Note: the PDK is modified. The flow below ran on ASAP7 with modified .lib files, in which the cells' delays, pin capacitances and power were randomly rescaled. The results are therefore not those of the original ASAP7. The other PDK files (.lef, .gds, wire RC) are unchanged.

<file path="config.mk">
export PLATFORM = asap7
export DESIGN_NAME = demux_1to4_buf
export DESIGN_NICKNAME = d
export VERILOG_FILES = /design/src/rtl/demux_pkg.sv /design/src/rtl/demux_chan_fifo.sv /design/src/rtl/demux_1to4_buf.sv
export SDC_FILE = /design/constraint.sdc
export NUM_CORES = 1
export LEC_CHECK = 0
export BC_NLDM_LIB_FILES = /design/modified/asap7sc7p5t_AO_RVT_FF_nldm_211120.lib /design/modified/asap7sc7p5t_INVBUF_RVT_FF_nldm_220122.lib /design/modified/asap7sc7p5t_OA_RVT_FF_nldm_211120.lib /design/modified/asap7sc7p5t_SIMPLE_RVT_FF_nldm_211120.lib /design/modified/asap7sc7p5t_SEQ_RVT_FF_nldm_220123.lib
export BUFFER_PORTS_ARGS = -buffer_cell BUFx2_ASAP7_75t_R
export CORE_UTILIZATION = 66
export CORNER = BC
export CTS_CLUSTER_DIAMETER = 8
export DETAILED_ROUTE_END_ITERATION = 10
export PLACE_DENSITY = 0.88
export SYNTH_ARGS = -nofsm -noshare
export SYNTH_HDL_FRONTEND = slang
export SYNTH_HIERARCHICAL = 1
export SYNTH_MINIMUM_KEEP_SIZE = 0
export SYNTH_SLANG_ARGS = --single-unit
</file>
<file path="constraint.sdc">
# times in ps, capacitances in fF
create_clock -name Clk -period 829 [get_ports Clk]
set_clock_uncertainty 20 [all_clocks]
set_input_delay 82.9 -clock Clk [delete_from_list [all_inputs] [get_ports Clk]]
set_output_delay 82.9 -clock Clk [all_outputs]
set_load 10 [all_outputs]
</file>
<file path="src/rtl/demux_pkg.sv">
// Shared definitions for the buffered 1-to-4 demultiplexer.
package demux_pkg;

    localparam int unsigned WIDTH_DEF = 32;
    localparam int unsigned DEPTH_DEF = 2;
    localparam int unsigned NUM_CH    = 4;

    localparam int unsigned CH_A = 0;
    localparam int unsigned CH_B = 1;
    localparam int unsigned CH_C = 2;
    localparam int unsigned CH_D = 3;

    typedef logic [1:0] sel_t;

    // One-hot decode of a channel select.
    function automatic logic [NUM_CH-1:0] sel_decode(input sel_t sel);
        logic [NUM_CH-1:0] oh;
        oh      = '0;
        oh[sel] = 1'b1;
        return oh;
    endfunction

endpackage

</file>
<file path="src/rtl/demux_chan_fifo.sv">
// Per-channel FIFO with a hold register so the head output keeps its last
// value while the FIFO is empty.
module demux_chan_fifo #(
    parameter int unsigned WIDTH = 32,
    parameter int unsigned DEPTH = 2
) (
    input  logic             Clk,
    input  logic             Rst_n,
    input  logic             Push,
    input  logic             Pop,
    input  logic [WIDTH-1:0] Wdata,
    output logic [WIDTH-1:0] Rdata,
    output logic             Full,
    output logic             Empty
);

    localparam int unsigned PtrW = (DEPTH > 1) ? $clog2(DEPTH) : 1;
    localparam int unsigned CntW = PtrW + 1;

    logic [WIDTH-1:0] mem_q  [DEPTH];
    logic [WIDTH-1:0] mem_d  [DEPTH];
    logic [PtrW-1:0]  wptr_q, wptr_d;
    logic [PtrW-1:0]  rptr_q, rptr_d;
    logic [CntW-1:0]  cnt_q,  cnt_d;
    logic [WIDTH-1:0] hold_q, hold_d;
    logic             do_push;
    logic             do_pop;

    assign Full    = (cnt_q == CntW'(DEPTH));
    assign Empty   = (cnt_q == '0);
    // Guard locally so a push to a full FIFO or a pop of an empty one is a no-op.
    assign do_push = Push & ~Full;
    assign do_pop  = Pop & ~Empty;

    // Head word comes straight from storage; the last popped word is shown when empty.
    assign Rdata = Empty ? hold_q : mem_q[rptr_q];

    // Next-state for storage, pointers, occupancy and hold register.
    always_comb begin
        mem_d  = mem_q;
        wptr_d = wptr_q;
        rptr_d = rptr_q;
        cnt_d  = cnt_q;
        hold_d = hold_q;
        if (do_push) begin
            mem_d[wptr_q] = Wdata;
            wptr_d        = wptr_q + PtrW'(1);
        end
        if (do_pop) begin
            hold_d = mem_q[rptr_q];
            rptr_d = rptr_q + PtrW'(1);
        end
        case ({do_push, do_pop})
            2'b10:   cnt_d = cnt_q + CntW'(1);
            2'b01:   cnt_d = cnt_q - CntW'(1);
            default: cnt_d = cnt_q;
        endcase
    end

    // State registers; reset discards all queued words.
    always_ff @(posedge Clk or negedge Rst_n) begin
        if (!Rst_n) begin
            for (int i = 0; i < int'(DEPTH); i++) begin
                mem_q[i] <= '0;
            end
            wptr_q <= '0;
            rptr_q <= '0;
            cnt_q  <= '0;
            hold_q <= '0;
        end else begin
            mem_q  <= mem_d;
            wptr_q <= wptr_d;
            rptr_q <= rptr_d;
            cnt_q  <= cnt_d;
            hold_q <= hold_d;
        end
    end

endmodule

</file>
<file path="src/rtl/demux_1to4_buf.sv">
// Buffered 1-to-4 demultiplexer: steers one producer stream into four
// independently drained channel FIFOs.
module demux_1to4_buf
    import demux_pkg::*;
#(
    parameter int unsigned WIDTH = WIDTH_DEF,
    parameter int unsigned DEPTH = DEPTH_DEF
) (
    input  logic              Clk,
    input  logic              Rst_n,
    input  logic              In_Valid,
    output logic              In_Ready,
    input  sel_t              Sel,
    input  logic [WIDTH-1:0]  Din,
    output logic [NUM_CH-1:0] Out_Valid,
    input  logic [NUM_CH-1:0] Out_Ready,
    output logic [WIDTH-1:0]  A,
    output logic [WIDTH-1:0]  B,
    output logic [WIDTH-1:0]  C,
    output logic [WIDTH-1:0]  D,
    output logic              Busy
);

    logic [NUM_CH-1:0] sel_oh;
    logic [NUM_CH-1:0] full;
    logic [NUM_CH-1:0] empty;
    logic [NUM_CH-1:0] push;
    logic [NUM_CH-1:0] pop;
    logic [WIDTH-1:0]  rdata [NUM_CH];

    // Ready depends only on the selected FIFO, never on any consumer.
    always_comb begin
        sel_oh    = sel_decode(Sel);
        In_Ready  = ~full[Sel];
        push      = {NUM_CH{In_Valid & In_Ready}} & sel_oh;
        Out_Valid = ~empty;
        pop       = Out_Ready & Out_Valid;
        Busy      = |Out_Valid;
    end

    for (genvar g = 0; g < int'(NUM_CH); g++) begin : g_chan
        demux_chan_fifo #(
            .WIDTH (WIDTH),
            .DEPTH (DEPTH)
        ) u_fifo (
            .Clk   (Clk),
            .Rst_n (Rst_n),
            .Push  (push[g]),
            .Pop   (pop[g]),
            .Wdata (Din),
            .Rdata (rdata[g]),
            .Full  (full[g]),
            .Empty (empty[g])
        );
    end

    assign A = rdata[CH_A];
    assign B = rdata[CH_B];
    assign C = rdata[CH_C];
    assign D = rdata[CH_D];

endmodule

</file>
<file path="asap7_excerpts/config.mk">
# Excerpt of asap7/config.mk
# The design's config.mk overrides what is set with ?=.
export DONT_USE_CELLS          = *x1p*_ASAP7* *xp*_ASAP7*
export DONT_USE_CELLS          += SDF* ICG*
export PLACE_DENSITY ?= 0.60
export MIN_ROUTING_LAYER       ?= M2
export MIN_CLK_ROUTING_LAYER   ?= M4
export MAX_ROUTING_LAYER       ?= M7
</file>
<file path="asap7_excerpts/tech.lef">
# Excerpt of asap7/lef/asap7_tech_1x_201209.lef
LAYER M2
  TYPE ROUTING ;
  DIRECTION HORIZONTAL ;
  WIDTH 0.018 ;
  PITCH 0.045 0.036 ;
END M2
LAYER M3
  TYPE ROUTING ;
  DIRECTION VERTICAL ;
  PITCH 0.036 ;
  WIDTH 0.018 ;
END M3
LAYER M4
  TYPE ROUTING ;
  DIRECTION HORIZONTAL ;
  PITCH 0.048 ;
  WIDTH 0.024 ;
END M4
LAYER M5
  TYPE ROUTING ;
  DIRECTION VERTICAL ;
  PITCH 0.048 ;
  WIDTH 0.024 ;
END M5
LAYER M6
  TYPE ROUTING ;
  DIRECTION HORIZONTAL ;
  PITCH 0.064 ;
  WIDTH 0.032 ;
END M6
LAYER M7
  TYPE ROUTING ;
  DIRECTION VERTICAL ;
  PITCH 0.064 ;
  WIDTH 0.032 ;
  TYPE ROUTING ;
  DIRECTION VERTICAL ;
END M7
# Excerpt of asap7/lef/asap7sc7p5t_28_R_1x_220121a.lef
SITE asap7sc7p5t
  CLASS CORE ;
  SIZE 0.054 BY 0.270 ;
END asap7sc7p5t
</file>
<file path="asap7_excerpts/setRC.tcl">
# Excerpt of asap7/setRC.tcl
# kohm/um and fF/um, for estimates until the routed wires are extracted.
set_layer_rc -layer M2 -resistance 4.62311E-02 -capacitance 1.84542E-01
set_layer_rc -layer M3 -resistance 3.63251E-02 -capacitance 1.53955E-01
set_layer_rc -layer M4 -resistance 2.03083E-02 -capacitance 1.89434E-01
set_layer_rc -layer M5 -resistance 1.93005E-02 -capacitance 1.71593E-01
set_layer_rc -layer M6 -resistance 1.18619E-02 -capacitance 1.76146E-01
set_layer_rc -layer M7 -resistance 1.25311E-02 -capacitance 1.47030E-01
set_wire_rc -signal -resistance 3.23151E-02 -capacitance 1.73323E-01
set_wire_rc -clock -resistance 5.13971E-02 -capacitance 1.44549E-01
</file>
<file path="asap7_excerpts/modified/cells.lib">
/* Modified .lib (not the original ASAP7 values) */
/* An excerpt, not the whole library; the values are the modified ones that the flow read. Cells:
   for some kinds of gate, the type with the most instances after synthesis (run 1). It also covers
   part of the worst setup path after layout (run 1). Delay tables are given for some arcs of that
   path, cut to the rows and columns near its slews and loads. Where several tables fit an arc's
   edges, the slowest sets its delay; tables that set no delay on this path are left out. Further
   tables are examples, with their first few index points only. All files have the units and
   conditions of the first. Everything else is left out. */
/* /design/modified/asap7sc7p5t_AO_RVT_FF_nldm_211120.lib (modified) */
library (asap7sc7p5t_AO_RVT_FF_nldm_211120) {
  delay_model : table_lookup;
  capacitive_load_unit (1,ff);
  leakage_power_unit : "1pW";
  time_unit : "1ps";
  voltage_unit : "1V";
  nom_voltage : 0.77;
  lu_table_template (delay_template_7x7_x1) {
    variable_1 : input_net_transition;
    variable_2 : total_output_net_capacitance;
  }
  power_lut_template (power_template_7x7_x1) {
    variable_1 : input_transition_time;
    variable_2 : total_output_net_capacitance;
  }
  cell (AO21x1_ASAP7_75t_R) {
    area : 0.08748;
    leakage_power () {
      value : 155.829;
    }
    pin (Y) {
      direction : output;
      function : "(A1 * A2) + (B)";
      timing () {
        related_pin : "A2";
        timing_sense : positive_unate;
        timing_type : combinational;
        cell_rise (delay_template_7x7_x1) {
          index_1 ("10, 20");
          index_2 ("0.72, 1.44");
          values ( \
            "20.384, 23.7396", \
            "23.5961, 27.0338" \
          );
        }
      }
      internal_power () {
        related_pin : "B";
        when : "(!A1 * !A2)";
        rise_power (power_template_7x7_x1) {
          index_1 ("5, 10");
          index_2 ("0.72, 1.44, 2.88");
          values ( \
            "0.164423, 0.172158, 0.178867", \
            "0.156528, 0.162893, 0.169836" \
          );
        }
      }
    }
    pin (A1) {
      direction : input;
      capacitance : 0.564207;
    }
    pin (A2) {
      direction : input;
      capacitance : 0.577097;
    }
    pin (B) {
      direction : input;
      capacitance : 0.577361;
    }
  }
}
/* /design/modified/asap7sc7p5t_INVBUF_RVT_FF_nldm_220122.lib (modified) */
library (asap7sc7p5t_INVBUF_RVT_FF_nldm_211120) {
  lu_table_template (delay_template_7x7_x1) {
    variable_1 : input_net_transition;
    variable_2 : total_output_net_capacitance;
  }
  cell (BUFx2_ASAP7_75t_R) {
    area : 0.0729;
    pin (Y) {
      direction : output;
      function : "A";
      timing () {
        related_pin : "A";
        timing_sense : positive_unate;
        timing_type : combinational;
        cell_rise (delay_template_7x7_x1) {
          index_1 ("10, 20");
          index_2 ("5.76, 11.52");
          values ( \
            "28.8918, 39.6763", \
            "32.6558, 43.4388" \
          );
        }
      }
    }
    pin (A) {
      direction : input;
      capacitance : 0.484715;
    }
  }
  cell (BUFx3_ASAP7_75t_R) {
    area : 0.08748;
    pin (Y) {
      direction : output;
      function : "A";
      timing () {
        related_pin : "A";
        timing_sense : positive_unate;
        timing_type : combinational;
        cell_fall (delay_template_7x7_x1) {
          index_1 ("80, 160");
          index_2 ("11.52, 23.04, 46.08, 92.16");
          values ( \
            "52.5659, 65.3482, 90.2799, 139.692", \
            "65.948, 78.808, 103.568, 153.058" \
          );
        }
      }
    }
    pin (A) {
      direction : input;
      capacitance : 0.582551;
    }
  }
  cell (BUFx6f_ASAP7_75t_R) {
    area : 0.1458;
    leakage_power () {
      value : 302.679;
    }
    pin (Y) {
      direction : output;
      function : "A";
    }
    pin (A) {
      direction : input;
      capacitance : 1.11985;
    }
  }
  cell (INVx1_ASAP7_75t_R) {
    area : 0.04374;
    leakage_power () {
      value : 44.0319;
    }
    pin (Y) {
      direction : output;
      function : "!A";
      timing () {
        related_pin : "A";
        timing_sense : negative_unate;
        timing_type : combinational;
        cell_rise (delay_template_7x7_x1) {
          index_1 ("5, 10");
          index_2 ("0.72, 1.44");
          values ( \
            "6.17767, 8.52665", \
            "7.93568, 10.5269" \
          );
        }
      }
    }
    pin (A) {
      direction : input;
      capacitance : 0.567484;
    }
  }
}
/* /design/modified/asap7sc7p5t_OA_RVT_FF_nldm_211120.lib (modified) */
library (asap7sc7p5t_OA_RVT_FF_nldm_211120) {
  lu_table_template (delay_template_7x7_x1) {
    variable_1 : input_net_transition;
    variable_2 : total_output_net_capacitance;
  }
  cell (OA21x2_ASAP7_75t_R) {
    area : 0.10206;
    leakage_power () {
      value : 196.532;
    }
    pin (Y) {
      direction : output;
      function : "(A1 * B) + (A2 * B)";
      timing () {
        related_pin : "B";
        timing_sense : positive_unate;
        timing_type : combinational;
        when : "(A1 * !A2)";
        cell_rise (delay_template_7x7_x1) {
          index_1 ("10, 20, 40");
          index_2 ("1.44, 2.88");
          values ( \
            "20.3951, 23.4287", \
            "22.5286, 25.558", \
            "25.8385, 28.9469" \
          );
        }
      }
    }
    pin (A1) {
      direction : input;
      capacitance : 0.612173;
    }
    pin (A2) {
      direction : input;
      capacitance : 0.642005;
    }
    pin (B) {
      direction : input;
      capacitance : 0.629958;
    }
  }
}
/* /design/modified/asap7sc7p5t_SIMPLE_RVT_FF_nldm_211120.lib (modified) */
library (asap7sc7p5t_SIMPLE_RVT_FF_nldm_250407) {
  lu_table_template (delay_template_7x7) {
    variable_1 : input_net_transition;
    variable_2 : total_output_net_capacitance;
  }
  power_lut_template (power_template_7x7) {
    variable_1 : input_transition_time;
    variable_2 : total_output_net_capacitance;
  }
  cell (AND2x2_ASAP7_75t_R) {
    area : 0.08748;
    cell_leakage_power : 221.163;
    leakage_power () {
      value : 221.163;
    }
    pin (Y) {
      direction : output;
      function : "(A * B)";
      timing () {
        related_pin : "A";
        timing_sense : positive_unate;
        timing_type : combinational;
        cell_rise (delay_template_7x7) {
          index_1 ("5, 10, 20");
          index_2 ("1.44, 2.88, 5.76");
          values ( \
            "13.0472, 15.2813, 19.1351", \
            "13.9181, 16.15, 19.9987", \
            "15.4723, 17.7161, 21.5762" \
          );
        }
      }
    }
    pin (A) {
      direction : input;
      capacitance : 0.571182;
    }
    pin (B) {
      direction : input;
      capacitance : 0.582781;
    }
  }
  cell (NAND2x1_ASAP7_75t_R) {
    area : 0.08748;
    cell_leakage_power : 178.176;
    leakage_power () {
      value : 178.176;
    }
    pin (Y) {
      direction : output;
      function : "(!A) + (!B)";
      timing () {
        related_pin : "A";
        timing_sense : negative_unate;
        timing_type : combinational;
        cell_rise (delay_template_7x7) {
          index_1 ("80, 160");
          index_2 ("0.72, 1.44");
          values ( \
            "20.1381, 23.7338", \
            "28.4136, 33.1857" \
          );
        }
      }
    }
    pin (A) {
      direction : input;
      capacitance : 1.0574;
    }
    pin (B) {
      direction : input;
      capacitance : 1.05894;
    }
  }
  cell (NOR2x1_ASAP7_75t_R) {
    area : 0.08748;
    cell_leakage_power : 72.4792;
    leakage_power () {
      value : 72.4792;
    }
    pin (Y) {
      direction : output;
      function : "(!A * !B)";
      timing () {
        related_pin : "A";
        timing_sense : negative_unate;
        timing_type : combinational;
        cell_rise (delay_template_7x7) {
          index_1 ("5, 10, 20");
          index_2 ("0.72, 1.44");
          values ( \
            "7.34494, 9.38989", \
            "8.66425, 10.7745", \
            "10.3639, 12.8799" \
          );
        }
      }
      internal_power () {
        related_pin : "B";
        rise_power (power_template_7x7) {
          index_1 ("5, 10");
          index_2 ("0.72, 1.44");
          values ( \
            "0.879993, 0.90033", \
            "0.857383, 0.874248" \
          );
        }
      }
    }
    pin (A) {
      direction : input;
      capacitance : 1.02407;
    }
    pin (B) {
      direction : input;
      capacitance : 1.03794;
    }
  }
  cell (OR2x2_ASAP7_75t_R) {
    area : 0.08748;
    cell_leakage_power : 144.179;
    leakage_power () {
      value : 144.179;
    }
    pin (Y) {
      direction : output;
      function : "(A) + (B)";
      timing () {
        related_pin : "A";
        timing_sense : positive_unate;
        timing_type : combinational;
        cell_rise (delay_template_7x7) {
          index_1 ("5, 10, 20");
          index_2 ("1.44, 2.88");
          values ( \
            "17.2833, 20.1332", \
            "19.1717, 22.0143", \
            "22.7309, 25.5734" \
          );
        }
      }
    }
    pin (A) {
      direction : input;
      capacitance : 0.465036;
    }
    pin (B) {
      direction : input;
      capacitance : 0.463354;
    }
  }
  cell (TIEHIx1_ASAP7_75t_R) {
    area : 0.04374;
    cell_leakage_power : 1.07241;
    leakage_power () {
      value : 1.07241;
    }
    pin (H) {
      direction : output;
      function : "1";
    }
  }
  cell (XNOR2x2_ASAP7_75t_R) {
    area : 0.16038;
    cell_leakage_power : 338.059;
    leakage_power () {
      value : 338.059;
    }
    pin (Y) {
      direction : output;
      function : "(A * B) + (!A * !B)";
      timing () {
        related_pin : "A";
        timing_sense : non_unate;
        timing_type : combinational;
        cell_rise (delay_template_7x7) {
          index_1 ("5, 10, 20");
          index_2 ("1.44, 2.88, 5.76");
          values ( \
            "26.1265, 28.9834, 34.1126", \
            "27.5823, 30.446, 35.5701", \
            "30.1303, 32.9903, 38.1276" \
          );
        }
      }
    }
    pin (A) {
      direction : input;
      capacitance : 1.0606;
    }
    pin (B) {
      direction : input;
      capacitance : 0.994053;
    }
  }
}
/* /design/modified/asap7sc7p5t_SEQ_RVT_FF_nldm_220123.lib (modified) */
library (asap7sc7p5t_SEQ_RVT_FF_nldm_220123) {
  lu_table_template (delay_template_7x7) {
    variable_1 : input_net_transition;
    variable_2 : total_output_net_capacitance;
  }
  power_lut_template (passive_power_template_7x1) {
    variable_1 : input_transition_time;
  }
  cell (DFFASRHQNx1_ASAP7_75t_R) {
    area : 0.37908;
    leakage_power () {
      value : 259.313;
    }
    pin (QN) {
      direction : output;
      function : "IQN";
      timing () {
        related_pin : "CLK";
        timing_sense : non_unate;
        timing_type : rising_edge;
        cell_fall (delay_template_7x7) {
          index_1 ("10, 20");
          index_2 ("11.52, 23.04, 46.08");
          values ( \
            "68.3179, 94.0872, 143.912", \
            "70.9241, 96.6884, 146.482" \
          );
        }
      }
    }
    pin (CLK) {
      direction : input;
      capacitance : 0.467931;
      internal_power () {
        when : "(!D * !RESETN * !SETN * !QN)";
        rise_power (passive_power_template_7x1) {
          index_1 ("5, 10, 20");
          values ( \
            "0.291015, 0.286804, 0.282726" \
          );
        }
      }
    }
    pin (D) {
      direction : input;
      capacitance : 0.579789;
    }
    pin (RESETN) {
      direction : input;
      capacitance : 0.746705;
    }
    pin (SETN) {
      direction : input;
      capacitance : 1.08295;
    }
    ff (IQN,IQNN) {
      clear : "!SETN";
      clocked_on : "CLK";
      next_state : "!D";
      preset : "!RESETN";
    }
  }
}
</file>
The following results are with the modified .lib, not the original.
Word level (Yosys, flattened, before mapping)
Cells that the tools add are included.

storage, ports and cells
  bits in registers = 400
  bits in latches = 0
  memory bits (writable) = 0
  ROM bits = 0
  input port bits = 41
  output and inout port bits = 134
  logic and storage cells = 145
  memories = 0

operators by class
  add/sub/neg operators = 16
  multipliers = 0
  div/mod/pow operators = 0
  magnitude comparators = 14
  equality and inequality tests = 12
  shift operators = 0
  muxes and demuxes = 36
  bitwise logic cells = 29
  reductions and logical operators = 14

operators by type and width
  kind                   count
  $mux W32               20
  $bwmux W64             4
  $demux W32 S1          4
  $eq A2 B2 Y1 const B   8
  $ge A2 B2 Y1 const B   8
  $not A1 Y2             8
  $pmux W2 S2            4
  $and A1 B1 Y1          9
  $not A1 Y1             9
  $add A1 B1 Y1 const B  8
  $add A2 B1 Y2 const B  4
  $and A4 B4 Y4          2
  $eq A2 B1 Y1 const B   4
  $logic_not A2 Y1       4
  $lt A2 B1 Y1 const B   4
  $reduce_bool A2 Y1     4
  $sub A2 B1 Y2 const B  4
  $logic_and A1 B1 Y1    5
  $not A4 Y4             1
  $reduce_or A4 Y1       1
  $lt A2 B3 Y1 const B   1
  $bmux W1 S2            1
  $demux W1 S2           1
  $ge A2 B1 Y1 const B   1
  $mux W1                2

Logic depth before layout (Yosys ltp)
Gate-level depths: netlist (run 1).

  word-level depth = 9
  mapped depth = 12
  mapped depth without buffers = 8

Modules after synthesis
Netlist (run 1), hierarchy kept.

modules (own cells, without submodules)
  module                                  instances  cells an instance  area each (µm²)  seq. area each (µm²)
  demux_chan_fifo (g_chan[1].u_fifo ...)  3          514                76.443           37.908
  demux_chan_fifo (g_chan[0].u_fifo)      1          516                76.501           37.908
  demux_1to4_buf                          1          25                 2.041            0.000

Least setup slack after synthesis (run 1)
Ideal clock, no wire load.

  kind = register -> register
  start = reg g_chan[0].u_fifo.cnt_q[1]
  end = reg g_chan[0].u_fifo.rptr_q
  library setup time = 13.8 ps
  data arrival time = 291.2 ps
  required time = 795.2 ps
  setup slack = 504.0 ps
  stages on the path, launching flop included = 12
  buffers on the path = 5
  period minus slack after synthesis = 325.0 ps
  path through = DFFASRHQNx1 > BUFx6f > NAND2x2 > BUFx6f > BUFx2 > INVx1 > INVx1 > AND2x2 > AND2x4 > BUFx12f > BUFx3 > XNOR2x2

on the way
  cells in the longest elaborated chain, start to end = 4
  elaborated cells between the ends (all ways) = 5
  classes of those cells = bitwise (4); reduce/logical (1)

RTL lines
  what                      line                   text
  start: declaration        demux_chan_fifo.sv:24  logic [CntW-1:0] cnt_q, cnt_d;
  start signal: assignment  demux_chan_fifo.sv:74  cnt_q <= cnt_d;
  $logic_not A2 Y1          demux_chan_fifo.sv:30  assign Empty = (cnt_q == '0);
  net empty[0]              demux_1to4_buf.sv:26   logic [NUM_CH-1:0] empty;
  $not A4 Y4                demux_1to4_buf.sv:36   Out_Valid = ~empty;
  net Out_Valid[0]          demux_1to4_buf.sv:15   output logic [NUM_CH-1:0] Out_Valid,
  $and A4 B4 Y4             demux_1to4_buf.sv:37   pop = Out_Ready & Out_Valid;
  net pop[0]                demux_1to4_buf.sv:28   logic [NUM_CH-1:0] pop;
  $and A1 B1 Y1             demux_chan_fifo.sv:33  assign do_pop = Pop & ~Empty;
  end signal: assignment    demux_chan_fifo.sv:73  rptr_q <= rptr_d;
  end: declaration          demux_chan_fifo.sv:23  logic [PtrW-1:0] rptr_q, rptr_d;

The timed path passes the listed nets, and every way through them passes these cells.
A chain may end at the register's enable or synchronous reset.

Worst setup path after layout (run 1)
  start = reg g_chan[3].u_fifo.rptr_q
  end = out D[1]

on the way
  cells in the longest elaborated chain, start to end = 5

RTL lines
  what                                         line                   text
  start: declaration                           demux_chan_fifo.sv:23
  start signal: assignment                     demux_chan_fifo.sv:73
  $not A1 Y2 (not written as such)             demux_chan_fifo.sv:36  assign Rdata = Empty ? hold_q : mem_q[rptr_q];
  $mux W32 (not written as such) (3 in a row)  demux_chan_fifo.sv:36
  $mux W32                                     demux_chan_fifo.sv:36
  end: declaration                             demux_1to4_buf.sv:20   output logic [WIDTH-1:0] D,

Every way passes these cells. The select of a mux whose other input is x is not followed.

Cells and area after synthesis (run 1), for the excerpt's cell types
cells by type
  cell type                      count  total area (µm²)
  NOR2x1                         512    44.790
  DFFASRHQNx1                    400    151.632
  AO21x1                         277    24.232
  INVx1                          159    6.955
  OA21x2                         133    13.574
  NAND2x1                        133    11.635
  BUFx6f                         54     7.873
  BUFx2                          34     2.479
  BUFx3                          25     2.187
  AND2x2                         12     1.050
  XNOR2x2                        8      1.283
  OR2x2                          4      0.350
  TIEHIx1                        4      0.175
  types not in the excerpt (14)  328    39.658
  total                          2083   307.871

Slew, load and delay along the final worst setup path (run 1)
Extracted parasitics: loads include the wires, and delays are computed at the effective capacitance, not at the whole load.

start of the path
  kind = register -> output
  clock arrival at the launching flip-flop = 101.1 ps

arc by arc
  cell type    pins     edge in and out  wire delay to the input (ps)  input slew (ps)  fanout  load capacitance (fF)  cell delay (ps)
  DFFASRHQNx1  CLK->QN  rise->fall       0.0                           17.6             29      27.87                  103.9
  BUFx3        A->Y     fall->fall       3.4                           144.3            37      36.72                  85.7
  NAND2x1      A->Y     fall->rise       11.1                          104.6            1       0.69                   22.5
  OA21x2       B->Y     rise->rise       0.0                           22.6             2       1.54                   23.1
  AO21x1       A2->Y    rise->rise       0.2                           13.7             1       0.94                   22.6
  BUFx2        A->Y     rise->rise       0.1                           18.2             1       10.27                  39.8

at the end point
  data arrival time = 414.7 ps
  required time = 726.1 ps
  setup slack = 311.4 ps

The following results are with the modified .lib, not the original.
==> metrics.md, run 1 <==
| Metric | Value |
|---|---|
| Relative slew slack | `-3.14%` |
| DRC viols | `0` |
| Initial Utilization | `67.0%` |
| Setup crit end kind | `output port` |
| Final ANT Viol Nets | `0` |
| Most frequent cells in the layout | `NOR2x1 (512), DFFASRHQNx1 (400), TIEHIx1 (400)` |
| Die X-Extent | `23.6 µm` |
| Antenna cells | `0` |
| Deepest clock path buffer count | `3` |
| Status | `finished with violations` |
| Port Buf Inserts | `174` |
| CP startpoint kind | `register` |
| Number of cell rows | `79` |
| Reg2Reg Launch Point | `g_chan[0].u_fifo/cnt_q[1]` |
| Total number of vias | `19786` |
| Grt M3 use | `27.3%` |
| M4 Use GR | `2.70%` |
| Max Cap Viol | `0` |
| PwrDens | `between 15000 and 20000 nW/µm²` |
| Post-Synthesis Cells | `2083` |
| Core area | `460 µm²` |
| H-Tree Depth | `1` |
| Resized cells post-CTS | `0` |
| First-pass GRT wire length | `9.48 mm` |
| Unrepaired setup endpoints after global routing | `no` |
| Synth Register Bits | `400` |
| Slew Limit Fails | `38` |
| WS Path Type | `reg2out` |
| Fin crit share | `62.4%` |
| DR WL M4 | `approximately 880 µm` |
| Initial DRC count | `~680` |
| Post-CTS Setup Bufs | `0` |
| R2R depth | `6` |
| Crit path DAT | `415 ps` |
| Commonest non-fill, non-tap cell in the layout | `NOR2x1` |
| Average cell area after synthesis | `~0.15 µm²` |
| Failing checks | `max-slew violations` |
| CTS Buf Count | `26` |
| GR peak layer | `M2` |
| Seq/Total Area, Yosys | `49.3%` |
| Post-Layout Inst Area | `334 µm²` |
| Final count of negative-setup-slack endpoints | `0` |
| Die Ht | `23.6 µm` |
| Ports | `approximately 180` |
| CTS tree | `built` |
| Full die area | `557 µm²` |
| Via density | `7.28` |
| Final TNS setup | `0 ps` |
| DR pass1 iterations | `5` |
| Largest net degree at the start of global routing | `110` |
| Flop2flop setup slack | `roughly 430 ps` |
| Congestion Overflow GR | `0` |
| CP Max Fanout | `37` |
| Routability congestion estimate | `0.563` |
| CTS Sinks | `400` |
| Placed Area | `321 µm²` |
| R2R Path End | `g_chan[0].u_fifo/mem_q[22]` |
| Minimum clock period | `518 ps` |
| P&R area growth vs syn | `8.63%` |
| M3 Wirelength | `roughly 3 mm` |
| Endpoint, Worst Hold | `g_chan[3].u_fifo/cnt_q[1]` |
| Nets | `2580` |
| Lkg Pwr | `~0.24 µW` |
| Final Hold Vio Count | `0` |
| Skew-Pair Late Insertion Delay | `about 100 ps` |
| Worst Hold Path Cells | `4` |
| HP Class | `in2reg` |
| YS warnings | `36` |
| Routed wire length per instance | `2.24 µm` |
| Min-delay src | `Out_Ready[3]` |
| Final HPWL DP | `about 3.9 mm` |
| Worst-path clk slew | `24 ps` |
| Vias in the first global route | `around 18000` |
| Total track usage | `13.0%` |
| Yosys cell types | `27` |
| Least-Margin Pin Slew | `330 ps` |
| Global routing M2 resource utilization | `a little under a third` |
| Final wirelength | `6.08 mm` |
| Worst vdd ir | `8.46 mV` |
| Max Clock Freq | `1.93 GHz` |
| CTS Root Cell | `BUFx8` |
| M2 Wirelength | `1.98 mm` |
| Data required time of the critical path | `726 ps` |
| Mapped Area | `308 µm²` |
| Share of layout cells above drive strength 1 | `25.9%` |
[logic make-up (layout without fill, tap and decap cells)]
| kind of cell | count (synthesis) | in the layout | synth area share [%] |
|---|---|---|---|
| AO/OA/AOI/OAI | 671 | 671 | 21.0 |
| AND/OR/NAND/NOR | 683 | 683 | 19.6 |
| XOR/XNOR | 8 | 8 | 0.417 |
| flip-flops | 400 | 400 | 49.3 |
| buffers and inverters | 317 | 397 | 9.68 |
| other | 4 | 400 | 0.0568 |
[per-stage QoR]
stage | power, µW | setup slack [ps] | hold slack, ps | utilization (%) | cells
global placement | 4740 | 425 | 32.7 | 69.8 | 2666
global route | 5600 | 300 | 3.60 | 72.8 | 2717
CTS | 5440 | 315 | 1.17 | 72.8 | 2716
floorplan | 4390 | 504 | 31.4 | - | 2479
finish | 5460 | 311 | 6.19 | 72.8 | 2717
detailed placement | 4780 | 425 | 33.1 | 69.8 | 2666
[how the worst max path moves through the flow]
| stage | startpoint | endpoint |
|---|---|---|
| finish | g_chan[3].u_fifo/rptr_q | D[1] |
| global route | g_chan[3].u_fifo/rptr_q | D[29] |
| CTS | g_chan[3].u_fifo/rptr_q | D[7] |
| detailed placement | g_chan[3].u_fifo/rptr_q | D[7] |
| global placement | g_chan[2].u_fifo/rptr_q | C[26] |
| floorplan | g_chan[0].u_fifo/cnt_q[1] | g_chan[0].u_fifo/rptr_q |
[repair_timing]
action                     4_1_cts  5_1_grt
setup endpoints to repair        0        0
hold buffers                     2        1
hold endpoints to repair        74        3
[registers in the layout, indices dropped and copies added, names as in the netlist]
register,cells
g_chan.u_fifo/mem_q,256
g_chan.u_fifo/hold_q,128
g_chan.u_fifo/cnt_q,8
g_chan.u_fifo/rptr_q,4
g_chan.u_fifo/wptr_q,4
[cell usage after synthesis]
library cell    n  area, µm²
BUFx12f        36       9.45
AO32x1          4      0.467
AO21x2        248       25.3
AND3x1          5      0.437
XNOR2x2         8       1.28
NAND2x1       133       11.6
BUFx3          25       2.19
OA211x2         9       1.05
BUFx6f         54       7.87
OR4x1           1      0.102
AND2x2         12       1.05
AND2x4          4      0.583
AO21x1        277       24.2
NOR2x1        512       44.8
DFFASRHQNx1   400        152
OR2x2           4      0.350
NAND2x2         5      0.729
INVx3           4      0.292
AND4x1          1      0.102
INVx1         159       6.95
OA21x2        133       13.6
TIEHIx1         4      0.175
BUFx2          34       2.48
OR3x1           4      0.350
BUFx4f          4      0.467
AND4x2          2      0.233
INVx4           1     0.0875
[report_power, final]
group	internal [µW]	total (µW)	switching, µW
Sequential	1100	1450	347
Clock	381	665	283
Combinational	1610	3340	1730
Total	3100	5460	2360
[metal layers]
metal | vias up | part of all wire, %
M1 | 7163 | -
M2 | 11129 | 33
M3 | 1358 | 51
M4 | 136 | 14
M5 | 0 | 2.2
M6 | 0 | 0
M7 | - | 0
[critical path, cell delays in order, from the launching register on]
cell,delay [ps]
DFFASRHQNx1,104
BUFx3,86
NAND2x1,23
OA21x2,23
AO21x1,23
BUFx2,40
[area by class of cell]
class	count	area [µm²]
repair buffers	185	13.8
clock inverters	13	2.93
multi-input cells	1362	126
well taps	158	4.61
fillers	2268	125
tie cells	400	17.5
clock buffers	35	10.4
inverters	164	7.33
flip-flops and latches	400	152
(Power assumes the default switching activity.)
==> run 2: changes to the inputs <==
- CORE_UTILIZATION: 66 -> 61
- PLACE_DENSITY: 0.88 -> 0.82
- clock period: 829 -> 480 ps (I/O delays scaled with it)
The following results are with the modified .lib, not the original.
==> metrics.md, run 2 (same netlist as run 1, synthesis figures left out) <==
| Metric | Value |
|---|---|
| Status | `finished, final reports clean` |
| M3 Wirelength | `~3.3 mm` |
| Routed wire length per instance | `2.28 µm` |
| Ports | `175` |
| Relative slew slack | `17.0%` |
| R2R Path End | `g_chan[2].u_fifo/mem_q[45]` |
| Initial DRC count | `between 400 and 500` |
| Biggest regs | `g_chan.u_fifo/mem_q x256, g_chan.u_fifo/hold_q x128, g_chan.u_fifo/cnt_q x8` |
| CTS tree | `built` |
| Slowest stage delay, CP | `between 60 and 70 ps` |
| Most frequent cells in the layout | `NOR2x1 (512), DFFASRHQNx1 (400), TIEHIx1 (400)` |
| Unrepaired setup endpoints after global routing | `no` |
| Full die area | `599 µm²` |
| CTS Buf Count | `29` |
| M2 Wirelength | `2.05 mm` |
| R2R depth | `6` |
| Least-Margin Pin Slew | `between 200 and 300 ps` |
| Post-layout power | `9390 µW` |
| Fill cell total of the finished layout | `2497` |
| Setup crit end kind | `output port` |
| H-Tree Depth | `1` |
| Largest net degree at the start of global routing | `109` |
| Internal Power | `5280 µW` |
| Die Ht | `24.5 µm` |
| DR WL M4 | `954 µm` |
| PwrDens | `27200 nW/µm²` |
| DRC viols | `0` |
| WS Path Type | `reg2out` |
| Routability congestion estimate | `0.561` |
| Final ANT Viol Nets | `0` |
| Die X-Extent | `24.5 µm` |
| Slew Limit Fails | `0` |
| Seq pwr share | `26.5%` |
| Switching power as a share of total power | `between 40 and 50%` |
| Crit. Startpoint | `g_chan[1].u_fifo/cnt_q[0]` |
| Slowest CP cell | `BUFx3` |
| CTS Root Cell | `BUFx8` |
| Vias in the first global route | `18448` |
| Reg2Reg Launch Point | `g_chan[2].u_fifo/cnt_q[1]` |
| Port Buf Inserts | `between 150 and 200` |
| Final Hold Vio Count | `0` |
| Critical path cell sequence | `NAND2x2 > BUFx3 > NOR2x1 > AO21x1 > BUFx2` |
| Lkg Pwr | `0.250 µW` |
| Commonest non-fill, non-tap cell in the layout | `NOR2x1` |
| Biggest register | `g_chan.u_fifo/mem_q` |
| Worst-path clk slew | `17 ps` |
| Largest register FFs | `256` |
| Clk pwr share | `12.0%` |
| Total number of vias | `20492` |
| CTS Sinks | `400` |
| P&R area growth vs syn | `11.9%` |
| Initial Utilization | `62.1%` |
| Max Clock Freq | `about 2.2 GHz` |
| Proportion of power drawn by combinational gates | `61.5%` |
| Post-Layout Inst Area | `345 µm²` |
| Final count of negative-setup-slack endpoints | `0` |
| Max Cap Viol | `0` |
| Placed Area | `324 µm²` |
| First-pass GRT wire length | `slightly below 10 mm` |
| Crit path DAT | `388 ps` |
| Deepest clock path buffer count | `3` |
| Minimum clock period | `456 ps` |
| Share of layout cells above drive strength 1 | `29.1%` |
| Skew-Pair Late Insertion Delay | `104 ps` |
| HP Class | `in2async` |
| Flop2flop setup slack | `104 ps` |
| DR pass1 iterations | `4` |
| CP startpoint kind | `register` |
| Sw power | `just over 4000 µW` |
| Via density | `7.22` |
| Final TNS setup | `0 ps` |
| Antenna cells | `0` |
| Core area | `496 µm²` |
| Worst vdd ir | `15.5 mV` |
| Total track usage | `12.9%` |
| Fin crit share | `95.1%` |
| Final HPWL DP | `between 4 and 5 mm` |
| Top sig layer | `M7` |
| Final wirelength | `6.46 mm` |
| Data required time of the critical path | `412 ps` |
| WHS | `1.18 ps` |
| Congestion Overflow GR | `0` |
| Number of cell rows | `around 80` |
| CP Max Fanout | `36` |
| Nets | `2693` |
[run 2: changes by cell type in the layout (fill, tap and decap cells not counted), sizes merged]
cell,previous run,this run
BUF,220,330
INV,172,174
CKINVDC,5,8
[run 2: power groups by stage]
stage          clock network, µW  logic, µW  registers [µW]
6_report                    1130       5780            2480
4_1_cts                     1130       5760            2480
5_1_grt                     1170       5950            2520
3_3_place_gp                   0       5670            2490
2_1_floorplan                  0       5180            2400
3_5_place_dp                   0       5720            2500
[run 2: worst max-delay path by stage]
stage                                             to  slack [ps]  cells past startpoint
final                                           B[3]          24                      5
after CTS                                       B[7]          34                      5
after global placement    g_chan[2].u_fifo/mem_q[39]         141                      6
after detailed placement  g_chan[2].u_fifo/mem_q[39]         132                      6
after global routing                           B[31]          16                      5
after floorplan              g_chan[0].u_fifo/rptr_q         155                     11
[run 2: timing repair]
action / CTS / global route
hold buffers: 94 / 1
setup buffers: 0 / 0
hold endpoints to repair: 375 / 1
[run 2: final cells by class]
type | instances | area, µm² | area share (%)
Tie cell | 400 | 17.5 | 5.08
Inverter | 164 | 7.33 | 2.13
Multi-Input combinational cell | 1362 | 126 | 36.6
Tap cell | 164 | 4.78 | 1.39
Clock inverter | 18 | 3.86 | 1.12
Sequential cell | 400 | 152 | 44.0
Clock buffer | 35 | 9.84 | 2.86
Timing Repair Buffer | 295 | 23.4 | 6.80
[run 2: metrics by stage]
| step | instances | util [%] | worst slack, ps |
|---|---|---|---|
| after floorplan | 2479 | - | 155 |
| after global routing | 2838 | 69.5 | 16.1 |
| after CTS | 2836 | 69.4 | 33.6 |
| after global placement | 2689 | 65.2 | 141 |
| after detailed placement | 2689 | 65.2 | 132 |
| final | 2838 | 69.5 | 23.8 |
[run 2: layer usage]
layer,vias up,GRT usage [%]
M5,2,2.07
M4,162,2.44
M6,2,0
M2,11447,31.5
M1,7391,-
M7,-,0
M3,1488,27.3
[run 2: worst max-delay path: cells and delay by family, from the launching register on]
family,cells,cell delay (ps)
AOI/OAI and AO/OA,1,29
DFF,1,56
and+or+nand+nor,2,68
buffers and inverters,2,103
==> run 3: changes to the inputs <==
- ABC_AREA: default -> 1
The following results are with the modified .lib, not the original.
==> metrics.md, run 3 <==
| Metric | Value |
|---|---|
| Status | `finished, final reports clean` |
| Least-Margin Pin Slew | `236 ps` |
| CP Max Fanout | `64` |
| Final worst setup slack | `about 21 ps` |
| Clk pwr share | `13.3%` |
| Top cells by area, synth | `DFFASRHQNx1 (49%), NAND2x1 (19%), OA21x2 (13%)` |
| Average cell area after synthesis | `between 0.1 and 0.15 µm²` |
| Yosys cell types | `21` |
| Post-Synthesis Cells | `2088` |
| Unrepaired setup endpoints after global routing | `no` |
| M2 Wirelength | `between 2 and 2.5 mm` |
| Port Buf Inserts | `174` |
| Final Hold Vio Count | `0` |
| Commonest non-fill, non-tap cell in the layout | `NAND2x1` |
| CTS Buf Count | `29` |
| Lkg Pwr | `about 0.31 µW` |
| Routed wire length per instance | `2.17 µm` |
| Proportion of power drawn by combinational gates | `58.3%` |
| DR pass1 iterations | `4` |
| CTS Sinks | `400` |
| Final core occ | `a little under three quarters` |
| Largest register FFs | `about 260` |
| Number of cell rows | `82` |
| Hold Buf Count CTS | `76` |
| Total number of vias | `20367` |
| Seq/Total Area, Yosys | `between 40% and 50%` |
| Internal Power | `4840 µW` |
| Initial Utilization | `62.1%` |
| Dominant cell type by area after synthesis | `DFFASRHQNx1` |
| Die Ht | `24.5 µm` |
| Full die area | `between 500 and 600 µm²` |
| Congestion Overflow GR | `0` |
| YS warnings | `36` |
| Worst vdd ir | `14.7 mV` |
| WS Path Type | `reg2out` |
| Most frequent cells in the layout | `NAND2x1 (681), DFFASRHQNx1 (400), TIEHIx1 (400)` |
| First-pass GRT wire length | `9.68 mm` |
| Initial DRC count | `575` |
| Final wirelength | `roughly 6.2 mm` |
| Family with the most delay on the worst path | `buffers and inverters` |
| Post-synth top area share | `approximately half` |
| Core area | `496 µm²` |
| Setup Slack @ Placement | `143 ps` |
| Biggest register | `g_chan.u_fifo/mem_q` |
| PwrDens | `24800 nW/µm²` |
| Data required time of the critical path | `412 ps` |
| Vias in the first global route | `about 18000` |
| Most common cell in the netlist | `NAND2x1` |
| Crit path DAT | `slightly below 400 ps` |
| Slowest CP cell | `BUFx3` |
| Max Cap Viol | `0` |
| Mapped Area | `approximately 310 µm²` |
| Slowest stage delay, CP | `63 ps` |
| Reg2Reg Launch Point | `g_chan[0].u_fifo/cnt_q[1]` |
| Final ANT Viol Nets | `0` |
| CTS Root Cell | `BUFx8` |
| DRC viols | `0` |
| Via density | `around 7.1` |
| Final count of negative-setup-slack endpoints | `0` |
| Relative slew slack | `26.3%` |
| Sw power | `3970 µW` |
| Largest net degree at the start of global routing | `between 80 and 90` |
| Critical path cell sequence | `NAND2x1 > INVx2 > BUFx3 > OA21x2 > BUFx2` |
| Ports | `175` |
| Biggest regs | `g_chan.u_fifo/mem_q x256, g_chan.u_fifo/hold_q x128, g_chan.u_fifo/cnt_q x8` |
| Die X-Extent | `24.5 µm` |
| Deepest clock path buffer count | `3` |
| Slew Limit Fails | `0` |
| Routability congestion estimate | `approximately 0.56` |
| Seq pwr share | `28.4%` |
| CTS tree | `built` |
| HP Class | `in2async` |
| Post-CTS Setup Bufs | `0` |
| Dominant synthesized flop cell | `DFFASRHQNx1` |
| Switching power as a share of total power | `45.1%` |
| H-Tree Depth | `1` |
| Share of layout cells above drive strength 1 | `29.2%` |
| Fin crit share | `95.6%` |
| Async set-reset flop share out of synthesis | `100%` |
| Final TNS setup | `0 ps` |
| R2R depth | `12` |
| Synth Register Bits | `400` |
| CP bufs+invs | `3` |
| Setup crit end kind | `output port` |
| Post-layout power | `8810 µW` |
| Final HPWL DP | `between 4 and 5 mm` |
| Crit. Startpoint | `g_chan[3].u_fifo/cnt_q[0]` |
| M3 Wirelength | `roughly 3.3 mm` |
| Total track usage | `between 10% and 20%` |
| Minimum clock period | `around 460 ps` |
| P&R area growth vs syn | `15.3%` |
| CP startpoint kind | `register` |
| Nets | `2708` |
| Worst-path clk slew | `17 ps` |
| Most frequent cells after synthesis | `NAND2x1 (685), DFFASRHQNx1 (400), OA21x2 (384), OAI21x1 (260), INVx1 (153)` |
| DR WL M4 | `761 µm` |
| Max Clock Freq | `2.18 GHz` |
| Skew-Pair Late Insertion Delay | `~100 ps` |
| Stages on worst setup path | `5` |
| Fill cell total of the finished layout | `2507` |
| Antenna cells | `0` |
-- run 3: path summary, 6_finish.rpt --
check / endpoint / slack [ps]
setup / recovery: D[24] / 21
hold / removal: g_chan[2].u_fifo/hold_q[29] / 2
setup reg to reg: g_chan[2].u_fifo/mem_q[50] / 115
hold reg to reg: g_chan[3].u_fifo/mem_q[4] / 17
max in group asynchronous: g_chan[3].u_fifo/hold_q[20] / 357
min in group Clk: g_chan[0].u_fifo/mem_q[31] / 4
-- run 3: through the flow --
step           instances  area [µm²]  hold slack, ps
3_5_place_dp        2719         335            16.8
6_report            2853         355            2.23
3_3_place_gp        2719         335            16.5
2_1_floorplan       2484         325            12.3
5_1_grt             2853         355           0.447
4_1_cts             2848         355          0.0723
-- run 3: final cells by class --
cell class | count | area [µm²] | area share, %
flip-flops and latches | 400 | 152 | 42.7
tie cells | 400 | 17.5 | 4.92
multi-input cells | 1384 | 137 | 38.6
well taps | 164 | 4.78 | 1.35
clock inverters | 17 | 3.73 | 1.05
clock buffers | 36 | 10.5 | 2.96
repair buffers | 293 | 23.1 | 6.49
inverters | 159 | 7.14 | 2.01
-- run 3: layer usage --
metal  track usage, %  up-vias  part of all wire (%)
M5               1.88        0                   2.5
M1                  -     7408                     -
M3               27.2     1209                    53
M7                  0        -                     0
M2               30.1    11593                    32
M6                  0        0                     0
M4               2.25      157                    12
-- run 3: cell families after synthesis --
| group | count (synthesis) | share of synthesized area, % |
|---|---|---|
| simple gates | 732 | 21.4 |
| compound gates | 644 | 22.6 |
| flops | 400 | 49.2 |
| buf+inv | 300 | 6.36 |
| xor+xnor | 8 | 0.416 |
| other cells | 4 | 0.0568 |
-- run 3: tightest hold or removal path, cell delays in order --
cell and delay [ps]:
BUFx2 14, BUFx2 17, BUFx8 27, BUFx8 43
-- run 3: power by group through the flow --
stage / combinational (µW) / sequential [µW] / clock [µW]
after CTS: 5140 / 2500 / 1180
after global placement: 5070 / 2510 / 0
final: 5140 / 2500 / 1170
after global routing: 5310 / 2530 / 1220
after floorplan: 4520 / 2440 / 0
after detailed placement: 5110 / 2530 / 0
